## src/rtl/seq_mult_param.sv

```systemverilog
// Parametrised sequential shift-add multiplier, one multiplier bit per cycle, unsigned or two's-complement.
// Optional build macro SEQ_MULT_EARLY_EXIT_EN: finish as soon as the remaining multiplier bits are all zero.
module seq_mult_param #(
    parameter int unsigned WIDTH = 16,
    parameter int unsigned CNT_W = 5
) (
    input  logic                 clk,
    input  logic                 rst_n,
    input  logic                 start,
    input  logic                 tc,
    input  logic [WIDTH-1:0]     ain,
    input  logic [WIDTH-1:0]     bin,
    output logic                 ready,
    output logic                 busy,
    output logic                 done,
    output logic [2*WIDTH-1:0]   yout
);

    typedef enum logic [1:0] {IDLE, CALC, DONE} state_t;

    state_t               state_q;
    logic [2*WIDTH-1:0]   mcand_q;
    logic [2*WIDTH-1:0]   acc_q;
    logic [2*WIDTH-1:0]   yout_q;
    logic [WIDTH-1:0]     mplier_q;
    logic [CNT_W-1:0]     cnt_q;
    logic                 sign_q;
    logic                 ready_q;
    logic                 busy_q;
    logic                 done_q;

    logic [WIDTH-1:0]     amag_d;
    logic [WIDTH-1:0]     bmag_d;
    logic [2*WIDTH-1:0]   sum_d;
    logic [2*WIDTH-1:0]   result_d;
    logic                 last_d;

    // Magnitude of the most negative value wraps to 2^(WIDTH-1), which is still correct unsigned.
    always_comb begin
        amag_d   = (tc && ain[WIDTH-1]) ? (~ain + 1'b1) : ain;
        bmag_d   = (tc && bin[WIDTH-1]) ? (~bin + 1'b1) : bin;
        sum_d    = acc_q + (mplier_q[0] ? mcand_q : '0);
        result_d = sign_q ? (~sum_d + 1'b1) : sum_d;
`ifdef SEQ_MULT_EARLY_EXIT_EN
        last_d   = (cnt_q == CNT_W'(WIDTH-1)) || ((mplier_q >> 1) == '0);
`else
        last_d   = (cnt_q == CNT_W'(WIDTH-1));
`endif
    end

    always_ff @(posedge clk or negedge rst_n) begin
        if (!rst_n) begin
            state_q  <= IDLE;
            mcand_q  <= '0;
            acc_q    <= '0;
            yout_q   <= '0;
            mplier_q <= '0;
            cnt_q    <= '0;
            sign_q   <= 1'b0;
            ready_q  <= 1'b1;
            busy_q   <= 1'b0;
            done_q   <= 1'b0;
        end else begin
            case (state_q)
                IDLE: begin
                    if (start) begin
                        mcand_q  <= {{WIDTH{1'b0}}, amag_d};
                        mplier_q <= bmag_d;
                        sign_q   <= tc & (ain[WIDTH-1] ^ bin[WIDTH-1]);
                        acc_q    <= '0;
                        cnt_q    <= '0;
                        state_q  <= CALC;
                        ready_q  <= 1'b0;
                        busy_q   <= 1'b1;
                    end
                end
                CALC: begin
                    acc_q    <= sum_d;
                    mcand_q  <= mcand_q << 1;
                    mplier_q <= mplier_q >> 1;
                    cnt_q    <= cnt_q + 1'b1;
                    if (last_d) begin
                        yout_q  <= result_d;
                        state_q <= DONE;
                        done_q  <= 1'b1;
                    end
                end
                DONE: begin
                    done_q  <= 1'b0;
                    state_q <= IDLE;
                    ready_q <= 1'b1;
                    busy_q  <= 1'b0;
                end
                default: begin
                    state_q <= IDLE;
                    done_q  <= 1'b0;
                    ready_q <= 1'b1;
                    busy_q  <= 1'b0;
                end
            endcase
        end
    end

    assign ready = ready_q;
    assign busy  = busy_q;
    assign done  = done_q;
    assign yout  = yout_q;

endmodule

```

## config.mk

```make
export PLATFORM = asap7
export DESIGN_NAME = seq_mult_param
export DESIGN_NICKNAME = d
export VERILOG_FILES = /design/src/rtl/seq_mult_param.sv
export SDC_FILE = /design/constraint.sdc
export NUM_CORES = 1
export LEC_CHECK = 0
export BUFFER_PORTS_ARGS = -buffer_cell BUFx2_ASAP7_75t_R
export CAP_MARGIN = 20
export CORE_ASPECT_RATIO = 1.75
export CORE_UTILIZATION = 30
export CORNER = BC
export CTS_BUF_LIST = BUFx8_ASAP7_75t_R
export CTS_CLUSTER_SIZE = 14
export DETAILED_ROUTE_END_ITERATION = 12
export SLEW_MARGIN = 20
export SYNTH_ARGS = -nofsm -noshare
export SYNTH_HDL_FRONTEND = slang
export SYNTH_SLANG_ARGS = --single-unit
```

## constraint.sdc

```tcl
# times in ps, capacitances in fF
create_clock -name clk -period 1503 [get_ports clk]
set_clock_uncertainty 15 [all_clocks]
set_input_delay 150.3 -clock clk [delete_from_list [all_inputs] [get_ports clk]]
set_output_delay 150.3 -clock clk [all_outputs]
set_load 0.5 [all_outputs]
```

Yosys cells after proc, flatten, opt, wreduce, memory -nomap -nowiden
Index checks and enable logic that the tools add are counted.
{"block": "totals", "reg_bits": 123, "input_bits": 36, "output_inout_bits": 35}
{"block": "classes", "addsub": 5, "eq_ne": 4, "mux": 21, "bitwise_logic": 7, "n_reduce_logical": 10}
{"operator": "2-to-1 mux 32 bit", "n": 4}
{"operator": "one-hot mux 32 bit (2 select lines)", "n": 2}
{"operator": "2-to-1 mux 16 bit", "n": 3}
{"operator": "adder 16 x 1 -> 16 bit, second input constant", "n": 2}
{"operator": "adder 32 x 1 -> 32 bit, second input constant", "n": 1}
{"operator": "adder 32 bit", "n": 1}
{"operator": "inverter 16 bit", "n": 2}
{"operator": "inverter 32 bit", "n": 1}
{"operator": "one-hot mux 16 bit (2 select lines)", "n": 1}
{"operator": "AND reduction 2 bit", "n": 6}
{"operator": "one-hot mux 5 bit (2 select lines)", "n": 1}
{"operator": "one-hot mux 1 bit (2 select lines)", "n": 3}
{"operator": "adder 5 x 1 -> 5 bit, second input constant", "n": 1}
{"operator": "== test 5 x 4 -> 1 bit, second input constant", "n": 1}
{"operator": "2-to-1 mux 5 bit", "n": 1}
{"operator": "2-to-1 mux 2 bit", "n": 2}
{"operator": "!= test 2 bit, second input constant", "n": 2}
{"operator": "one-hot mux 2 bit (2 select lines)", "n": 1}
{"operator": "2-to-1 mux 1 bit", "n": 3}
{"operator": "== test 2 x 1 -> 1 bit, second input constant", "n": 1}
{"operator": "logical AND 1 bit", "n": 2}
{"operator": "zero test 2 bit", "n": 1}
{"operator": "inverter 1 bit", "n": 2}
{"operator": "nonzero test 2 bit", "n": 1}
{"operator": "other kinds (2)", "n": 2}

Longest topological paths before layout
Gate-level depths: netlist of the first run.
{"block": "logic_depth", "depth_word": 5, "depth_mapped": 19, "depth_no_buf": 15}

Least setup slack after synthesis of the first run
OpenSTA, ideal clock, no wires.
{"block": "synth_timing", "path_kind": "reg-to-reg", "start": "reg mplier_q[0]", "end": "reg yout_q[23], in the netlist yout[23]", "setup_ps": 14.7, "t_arrival_ps": 514.9, "t_required_ps": 1473.3, "setup_slack_ps": 958.4, "path_stages_with_launch": 20, "n_path_buf": 5, "cell_sequence": "DFFASRHQNx1 > BUFx3 > BUFx3 > BUFx2 > BUFx2 > BUFx2 > NOR2x1 > FAx1 > AO21x1 > AO221x1 > AO32x1 > AO21x2 > OR4x1 > AND4x1 > OR5x1 > OR4x2 > OR2x2 > NAND2x1 > XOR2x1 > OA21x2"}
{"block": "synth_via", "elab_chain_cells": 5}
{"element": "start, declared", "line": "25", "text": "logic [WIDTH-1:0] mplier_q;"}
{"element": "start signal, assigned", "line": "68", "text": "mplier_q <= bmag_d;"}
{"element": "start signal, assigned", "line": "80", "text": "mplier_q <= mplier_q >> 1;"}
{"element": "2-to-1 mux 32 bit (*)", "line": "42", "text": "sum_d = acc_q + (mplier_q[0] ? mcand_q : '0);"}
{"element": "adder 32 bit (*)", "line": "42"}
{"element": "inverter 32 bit", "line": "43", "text": "result_d = sign_q ? (~sum_d + 1'b1) : sum_d;"}
{"element": "adder 32 x 1 -> 32 bit", "line": "43"}
{"element": "2-to-1 mux 32 bit (*)", "line": "43"}
{"element": "end signal, assigned", "line": "83", "text": "yout_q <= result_d;"}
{"element": "end, declared", "line": "24", "text": "logic [2*WIDTH-1:0] yout_q;"}
Every way passes the cells marked *; elsewhere a longest branch is shown, timed or not.
A chain may end at the register's enable or synchronous reset.

Worst setup path after layout of the first run
Same ends and word-level chain as after synthesis.

==> results.cfg, run 1 <==
[die]
die_y_um = 32.67
coreArea_um2 = 533.8
dieWidth_um = 19.52
fp-row-count = 113
start_util_pct = 30.20
pin_count = 71
dieArea_um2 = 637.7

[grt]
grt-busiest-layer = M3
use_m4_pct = 1.375
grt.m2_usage_pct = 13.70
grt_use_m3_pct = 16.17
grt.total_usage_pct = 6.967
grt_pass1_wl_um = 5680
grt_max_degree = 127
grt.overflow.total = 0
grt_pass1_vias = 10610

[critical_path]
crit_buf_inv = 2
arrival_ps = 525
cp_max_fo = 77
slowest_stage = DFFASRHQNx1
cp_data_required_time_ps = 1521
crit_top_cell = OR5x1
endpoint_kind = register
critPathLaunchType = register
cpPeakStageDelay_ps = 55
crit_chain = BUFx6f -> BUFx16f -> OR5x1 -> AO33x2 -> OR3x1 -> NAND3x1 -> XOR2x2 -> OR5x1 -> OR4x2 -> OR2x2 -> NAND2x1 -> XOR2x1 -> OA21x2
crit_family = simple AND/OR/NAND/NOR gates
critPathKind = register to register

[clock_tree]
cts_tree = built
clk_latency_ps = 50
ctsHoldBuffers = 0
htree_levels = 4
path_clk_slew_ps = 12
numClockSinks = 123
cts_buffers = 17
cts_resized = 0
clockBufferDepth = 2
root_buffer = BUFx8
postCtsSetupBuffers = 0

[drt]
drc_errors = 0
routed-via-count = 11440
routed_wl_um = 3672
wire_per_inst_um = 2.351
drt-vias-per-instance = 7.322
drtIter0Drc = 228
ant_nets = 0
drt_first_pass_iters = 4

[synthesis]
syn_area_um2 = 161.2
synth_area_per_cell_um2 = 0.1339
synthFlopType = DFFASRHQNx1
ys_warn_count = 1
synthArstFlopShare_pct = 100.0
synth-seq-cells = 123
ys_types = 49
netlist_instances = 1204
synth.largest_area_cell = DFFASRHQNx1
synth_seq_area_share_pct = 28.92
synthTopCellsByArea = DFFASRHQNx1, XNOR2x2, OA21x2, NAND2x1, BUFx2
yosysTopAreaCellShare_pct = 28.92

[placed_design]
port_buffers = 70
gp_congestion = 0.5724
preCtsSetupSlack_ps = 1015
dpl.hpwl_um = 2792
placed_cell_area_um2 = 171.0

[timing]
fin_crit_ps = 506.4
slew_violations = 0
finalWorstSetupSlack_ps = 996.6
tns_ps = 0
hold_viol = 0
min_period_over_period_pct = 33.69
fmax_mhz = 1975
tightest_slew_ps = 243.4
rsz0062_at_grt = no
setup_viol = 0
relSlewSlack_pct = 23.95

[run_status]
status = complete, no violations

[pwr]
p_leak_uw = 0.09762
powerDensity_nw_per_um2 = 7732
power_uw = 1361
ir_drop_v = 0.001453

[finish]
area.growth.synth_to_final_pct = 9.225
final_nets = 1362
diodes = 0
drive_gt1_share_pct = 35.25
stdcell_area_um2 = 176.1
utilization_pct = 32.99

[worst_hold_path]
hold_path_class = register to register

[run]
drv_cap = 0
-- registers in the layout, indices dropped and copies added (netlist names), 2 cells and up --
| name | count |
|---|---|
| yout | 32 |
| cnt_q | 5 |
| acc_q | 32 |
| state_q | 2 |
| mplier_q | 16 |
| mcand_q | 32 |
-- final timing paths --
kind | slack [ps] | start | end | cells after the start
worst max register to register | 997 | mplier_q[0]$_DFFE_PN0P_ | yout[23]$_DFFE_PN0P_ | 13
max in group asynchronous | 1264 | rst_n | ready$_DFFE_PN1P_ | 2
worst min register to register | 23 | mplier_q[1]$_DFFE_PN0P_ | mplier_q[1]$_DFFE_PN0P_ | 1
worst min-delay path | 23 | mplier_q[1]$_DFFE_PN0P_ | mplier_q[1]$_DFFE_PN0P_ | 1
min in group asynchronous | 89 | rst_n | mcand_q[24]$_DFFE_PN0P_ | 1
worst max-delay path | 997 | mplier_q[0]$_DFFE_PN0P_ | yout[23]$_DFFE_PN0P_ | 13
-- Yosys cell counts (all sizes together) (29+ instances only) --
library cell,n
DFFASRHQN,123
XNOR2,120
INV,103
BUF,99
NAND2,76
OA21,70
AO21,61
OR3,54
NOR2,53
OR2,50
AND2,44
AOI21,32
OAI22,30
AO32,29
OR4,29
-- placed cells by master, fill, tap and decap left out, drive strengths merged, types with 28 or more instances in the layout --
cell type,instances
AND2,44
AND3,28
AO21,61
AO32,29
AOI21,32
BUF,99
DFFASRHQN,123
INV,113
NAND2,76
NOR2,53
OA21,70
OAI22,30
OR2,50
OR3,54
OR4,29
TIEHI,123
XNOR2,120
-- area by class of cell --
cell class,count,area (um^2)
Timing Repair Buffer,79,6.663
Clock inverter,10,0.6415
Sequential cell,123,46.63
Tie cell,123,5.380
Multi-Input combinational cell,878,102.2
Clock buffer,20,3.499
Tap cell,226,6.590
Inverter,103,4.520
Fill cell,2565,357.7
-- kinds of logic (layout without fill, tap and decap cells) --
kind of cell / after synthesis / after routing / share of synthesized area, %
flip-flops: 123 / 123 / 28.92
buffers and inverters: 202 / 212 / 7.715
XOR/XNOR: 137 / 137 / 13.70
AND/OR/NAND/NOR: 386 / 386 / 22.50
adder cells (fa/ha/maj): 17 / 17 / 1.429
other: 1 / 123 / 0.02713
AO/OA/AOI/OAI: 338 / 338 / 25.70
-- routing by layer --
metal / part of all wire [%] / routed length, um
M5: 3.4 / 124
M7: 0 / 0
M2: 34 / 1248
M3: 56 / 2068
M6: 0 / 0
M4: 6.3 / 231
-- through the flow --
stage / hold slack (ps) / instances
5_1_grt: 23.49 / 1562
3_3_place_gp: 22.36 / 1529
6_report: 22.66 / 1562
4_1_cts: 22.80 / 1559
3_5_place_dp: 22.53 / 1529
2_1_floorplan: 21.18 / 1326
-- where the power goes --
part           switching, uW  internal, uW
combinational            428           490
clock                   50.3          62.4
sequential               115           215
total                    594           767
(Power assumes the default switching activity.)
==> inputs of run 2 (changes only) <==
--- a/config.mk
+++ b/config.mk
@@ -5,6 +5,7 @@
 export SDC_FILE = /design/constraint.sdc
 export NUM_CORES = 1
 export LEC_CHECK = 0
+export ABC_AREA = 1
 export BUFFER_PORTS_ARGS = -buffer_cell BUFx2_ASAP7_75t_R
 export CAP_MARGIN = 20
 export CORE_ASPECT_RATIO = 1.75
==> constraint.sdc (replaced) <==
# times in ps, capacitances in fF
create_clock -name clk -period 480 [get_ports clk]
set_clock_uncertainty 15 [all_clocks]
set_input_delay 48 -clock clk [delete_from_list [all_inputs] [get_ports clk]]
set_output_delay 48 -clock clk [all_outputs]
set_load 0.5 [all_outputs]
==> run 2 against run 1 <==
  * Sequential share of layout area shrank 0.97 points
  * Clock-buffer cell count shrank 3
  * Total power grew to 3.0 times the previous value
  * Global-route usage is essentially flat
  * Die area grew 1.7%
  * Core utilization grew 0.75 points
  * Register-to-register slack lost 940 ps
  * Critical path depth grew 5
  * Fmax grew 20%
  * Critical endpoint is now yout[25]$_DFFE_PN0P_
  * Largest cell class unchanged
==> results.cfg, run 2 <==
[finish]
final_common_cell = INVx1
stdcell_count = 1731
fill_cells = 2649
layout_common_cells = INVx1, NOR2x1, NAND2x1
diodes = 0
area.growth.synth_to_final_pct = 11.36
final_nets = 1528
drive_gt1_share_pct = 21.69

[pwr]
powerDensity_nw_per_um2 = 22040
p_leak_uw = 0.09822
ir_drop_v = 0.004269

[timing]
min_period_over_period_pct = 87.79
rsz0062_at_grt = no
whs_ps = 5.303
setup_viol = 0
fin_crit_ps = 421.4
fmax_mhz = 2373
relSlewSlack_pct = 31.86
tns_ps = 0
slew_violations = 0
tightest_slew_ps = 218.1
hold_viol = 0
finalWorstSetupSlack_ps = 58.61

[drt]
routed_wl_um = 3644
wire_per_inst_um = 2.105
drt-vias-per-instance = 6.494
drt_first_pass_iters = 4
routed-via-count = 11240
drc_errors = 0
ant_nets = 0
drtIter0Drc = 158

[die]
fp-row-count = 114
start_util_pct = 30.30
dieArea_um2 = 648.4
dieWidth_um = 19.68
pin_count = 71
coreArea_um2 = 541.9
die_y_um = 32.94

[critical_path]
arrival_ps = 441
r2r_end = yout[25]$_DFFE_PN0P_
slowest_stage = FAx1
crit_top_cell = NOR2x2
worstReg2RegStart = mplier_q[0]$_DFFE_PN0P_
endpoint_kind = register
critPathKind = register to register
critPathLaunchType = register
crit_path_end = yout[25]$_DFFE_PN0P_
reg2reg_slack_ps = 59
cp_data_required_time_ps = 500
cp_max_fo = 23
timing.critical_path.from = mplier_q[0]$_DFFE_PN0P_
r2r_cells = 18
crit_family = simple AND/OR/NAND/NOR gates
cp.depth = 18
crit_chain = BUFx6f -> NOR3x1 -> FAx1 -> INVx1 -> OR2x2 -> NOR2x1 -> INVx2 -> NOR2x2 -> NAND2x2 -> NOR2x2 -> NAND2x2 -> NOR3x1 -> NAND2x2 -> NOR2x2 -> AOI21x1 -> NOR2x2 -> XOR2x1 -> AOI21x1
cpPeakStageDelay_ps = 55
crit_buf_inv = 3

[clock_tree]
clockBufferDepth = 2
root_buffer = BUFx8
numClockSinks = 123
cts_tree = built
path_clk_slew_ps = 13
cts_buffers = 17
clk_latency_ps = 51
htree_levels = 4
postCtsSetupBuffers = 0

[synthesis]
netlist_instances = 1313
synth.largest_area_cell = DFFASRHQNx1
ys_types = 37
synth.most_common_cell = INVx1
yosysTopAreaCellShare_pct = 28.40
synthArstFlopShare_pct = 100.0
synth_area_per_cell_um2 = 0.1250
synthFlopType = DFFASRHQNx1
ys_warn_count = 1
synthTopCellsByArea = DFFASRHQNx1, XOR2x2, NOR2x1, OAI21x1, NAND2x1
synthTopCellsByCount = INVx1, NOR2x1, NAND2x1
synth_seq_area_share_pct = 28.40
synth-seq-cells = 123
syn_area_um2 = 164.2

[placed_design]
gp_congestion = 0.5977
preCtsSetupSlack_ps = 61.55
port_buffers = 70
placedCellCount = 1697
dpl.hpwl_um = 2965

[grt]
grt_pass1_vias = 10910
grt.total_usage_pct = 7.016
grt_pass1_wl_um = 5725
grt_max_degree = 63
grt.overflow.total = 0

[run]
drv_cap = 0

[worst_hold_path]
hold_path_class = input port to register

[run_status]
status = complete, no violations
-- run 2: cell types whose count changed after synthesis, moves of 60 or more --
cell,delta
XNOR2x2,-108
INVx1,+97
XOR2x2,+87
OA21x2,-60
OAI21x1,+80
NOR2x1,+114
AOI21x1,+60
NAND2x1,+63
-- run 2: cell families (layout without fill, tap and decap cells) --
| logic type | count (synthesis) | in the layout | share of synthesized area, % |
|---|---|---|---|
| other | 1 | 123 | 0.02665 |
| DFF | 123 | 123 | 28.40 |
| and+or+nand+nor | 432 | 432 | 26.57 |
| adders and majority gates | 1 | 1 | 0.1243 |
| buffers and inverters | 260 | 328 | 8.376 |
| AOI/OAI and AO/OA | 384 | 384 | 25.53 |
| xor gates and xnor gates | 112 | 112 | 10.98 |
-- run 2: area by class of cell --
type	instances	area (um^2)	share of cell area, %
Sequential cell	123	46.63	25.51
Timing Repair Buffer	87	6.678	3.653
Tie cell	123	5.380	2.943
Inverter	210	9.375	5.128
Clock buffer	17	2.974	1.627
Clock inverter	14	1.385	0.7577
Multi-Input combinational cell	929	103.7	56.75
Tap cell	228	6.648	3.637
-- run 2: worst min-delay path by stage --
| stage | startpoint | end | slack (ps) | depth (start not counted) |
|---|---|---|---|---|
| 2_1_floorplan | rst_n | ready$_DFFE_PN1P_ | 7 | 0 |
| 4_1_cts | bin[2] | mplier_q[2]$_DFFE_PN0P_ | 2 | 4 |
| 5_1_grt | bin[10] | mplier_q[10]$_DFFE_PN0P_ | 3 | 3 |
| 3_3_place_gp | mplier_q[6]$_DFFE_PN0P_ | mplier_q[6]$_DFFE_PN0P_ | 22 | 1 |
| 6_report | bin[2] | mplier_q[2]$_DFFE_PN0P_ | 5 | 4 |
| 3_5_place_dp | mplier_q[11]$_DFFE_PN0P_ | mplier_q[11]$_DFFE_PN0P_ | 23 | 1 |
-- run 2: timing repair --
item / in CTS / in global routing
hold buffers: 2 / 1
gates resized for setup: 0 / 0
hold endpoints to repair: 2 / 2
setup endpoints to repair: 0 / 0
-- run 2: worst min-delay path, stage by stage --
cell	delay, ps
BUFx2	10
INVx1	8
AOI21x1	10
OAI22x1	6
-- run 2: metal layers --
| metal | global-route usage, % | up-vias | wire length, um |
|---|---|---|---|
| M7 | 0 | - | 0 |
| M6 | 0 | 0 | 0 |
| M5 | 1.801 | 0 | 81 |
| M4 | 1.506 | 47 | 206 |
| M3 | 16.46 | 370 | 2074 |
| M2 | 13.88 | 6363 | 1282 |
| M1 | - | 4461 | - |
-- run 2: where the power goes --
group	switching, uW	total (uW)	internal (uW)
sequential	158	791	633
combinational	1690	2880	1190
clock	178	355	177
-- run 2: metrics by stage --
step	area, um^2	util, %	power [uW]
2_1_floorplan	169.5	-	3385
3_3_place_gp	178.2	32.89	3669
3_5_place_dp	178.2	32.89	3690
4_1_cts	182.7	33.72	4048
5_1_grt	182.8	33.74	4184
6_report	182.8	33.74	4029
==> inputs of run 3 (changes only) <==
--- a/config.mk
+++ b/config.mk
@@ -5,7 +5,6 @@
 export SDC_FILE = /design/constraint.sdc
 export NUM_CORES = 1
 export LEC_CHECK = 0
-export ABC_AREA = 1
 export BUFFER_PORTS_ARGS = -buffer_cell BUFx2_ASAP7_75t_R
 export CAP_MARGIN = 20
 export CORE_ASPECT_RATIO = 1.75
@@ -14,6 +13,7 @@
 export CTS_BUF_LIST = BUFx8_ASAP7_75t_R
 export CTS_CLUSTER_SIZE = 14
 export DETAILED_ROUTE_END_ITERATION = 12
+export MAX_ROUTING_LAYER = M5
 export SLEW_MARGIN = 20
 export SYNTH_ARGS = -nofsm -noshare
 export SYNTH_HDL_FRONTEND = slang
==> run 3 against run 2 <==
  * Sequential power rose by 26%
  * Combinational power about the same
  * Global-route usage grew 2.1 points
  * Critical path type unchanged
==> results.cfg, run 3 (synthesis results as in run 1) <==
[critical_path]
arrival_ps = 488
cp_data_required_time_ps = 499
critPathKind = register to register
endpoint_kind = register
critPathLaunchType = register
cp_max_fo = 54

[grt]
grt.total_usage_pct = 9.150
grt.overflow.total = 0
grt_pass1_wl_um = 5698
grt_max_degree = 68
grt_pass1_vias = 10690

[die]
coreArea_um2 = 533.8
fp-row-count = 113
pin_count = 71
dieWidth_um = 19.52
die_y_um = 32.67
dieArea_um2 = 637.7
start_util_pct = 30.20

[timing]
whs_ps = 3.729
relSlewSlack_pct = 46.73
fin_crit_ps = 468.8
hold_viol = 0
tns_ps = 0
rsz0062_at_grt = no
tightest_slew_ps = 170.5
finalWorstSetupSlack_ps = 11.16
setup_viol = 0
min_period_over_period_pct = 97.68
slew_violations = 0
fmax_mhz = 2133

[finish]
layout_common_cells = DFFASRHQNx1, TIEHIx1, XNOR2x2
utilization_pct = 33.16
final_nets = 1374
diodes = 0
area.growth.synth_to_final_pct = 9.795
drive_gt1_share_pct = 36.11

[run_status]
status = complete, no violations

[clock_tree]
cts_resized = 0
cts_tree = built
numClockSinks = 123
clk_latency_ps = 50
root_buffer = BUFx8
htree_levels = 4
path_clk_slew_ps = 12
cts_buffers = 17
clockBufferDepth = 2

[drt]
drtIter0Drc = 306
drt_first_pass_iters = 4
routed_wl_um = 3656
drt-vias-per-instance = 7.269
ant_nets = 0
routed-via-count = 11430
wire_per_inst_um = 2.326
drc_errors = 0

[pwr]
p_switching_uw = 1863
power.internal_uw = 2414
swShare_pct = 43.57
power_frac_seq_pct = 23.3
ir_drop_v = 0.004678
power_frac_comb_pct = 68.1
pwr-share-clk_pct = 8.5
p_leak_uw = 0.09805
power_uw = 4277
powerDensity_nw_per_um2 = 24160

[run]
drv_cap = 0

[placed_design]
preCtsSetupSlack_ps = 35.57
port_buffers = 70
gp_congestion = 0.7077
dpl.hpwl_um = 2848

[worst_hold_path]
hold_path_class = input port to async pin
==> run 3: cell types whose count changed in the layout (fill, tap and decap cells not counted), moves of 60 or more <==
cell	before	now
OAI21x1	107	27
NOR2x1	166	51
XOR2x2	102	15
OA21x2	10	70
AOI21x1	92	32
XNOR2x2	6	114
INVx1	200	102
NAND2x1	139	75
==> run 3: worst paths after layout <==
path / startpoint / endpoint / slack [ps] / depth (start not counted)
worst max-delay path: mplier_q[0]$_DFFE_PN0P_ / yout[31]$_DFFE_PN0P_ / 11 / 13
worst min-delay path: rst_n / acc_q[26]$_DFFE_PN0P_ / 4 / 2
worst max register to register: mplier_q[0]$_DFFE_PN0P_ / yout[31]$_DFFE_PN0P_ / 11 / 13
worst min register to register: mplier_q[1]$_DFFE_PN0P_ / mplier_q[1]$_DFFE_PN0P_ / 23 / 1
max in group asynchronous: rst_n / acc_q[16]$_DFFE_PN0P_ / 336 / 4
min in group clk: bin[15] / mplier_q[15]$_DFFE_PN0P_ / 4 / 2
==> run 3: layout make-up <==
class	count	area (um^2)
flip-flops and latches	123	46.63
tie cells	123	5.380
inverters	103	4.520
clock buffers	22	3.849
fillers	2555	356.8
repair buffers	91	7.334
multi-input cells	878	102.2
well taps	226	6.590
clock inverters	6	0.4666
==> run 3: repair_timing <==
| action | in CTS | in global routing |
|---|---|---|
| endpoints found under the hold margin | 1 | 26 |
| hold buffers | 1 | 1 |
| setup buffers | 0 | 0 |
==> run 3: per-layer routing <==
metal	vias up	wire length (um)	global-route usage (%)
M1	4377	-	-
M2	6552	1306	13.97
M3	446	2068	16.39
M4	52	174	1.241
M5	0	107	2.133
M6	0	0	-
M7	-	0	-
==> run 3: power groups by stage <==
stage	combinational (uW)	sequential [uW]	clock, uW
2_1_floorplan	2860	797	0
3_3_place_gp	2880	1000	0
3_5_place_dp	2910	1000	0
4_1_cts	2910	998	374
5_1_grt	3020	1020	386
6_report	2910	998	365
==> run 3: critical path, cell delays in order, from the launching register on <==
cell and delay, ps:
DFFASRHQNx1 45, BUFx6f 26, BUFx6f 41, OR5x1 43
AND3x1 21, OR3x1 22, AO21x1 15, OA211x2 25
XNOR2x2 29, AND4x1 33, AND5x1 36, AO31x2 19
XNOR2x1 16, OA21x2 16
==> run 3: per-stage QoR <==
stage                     instance area, um^2  cells
after global placement                  172.2   1541
final                                   177.0   1572
after CTS                               176.6   1570
after global routing                    177.0   1572
after floorplan                         167.4   1326
after detailed placement                172.2   1541
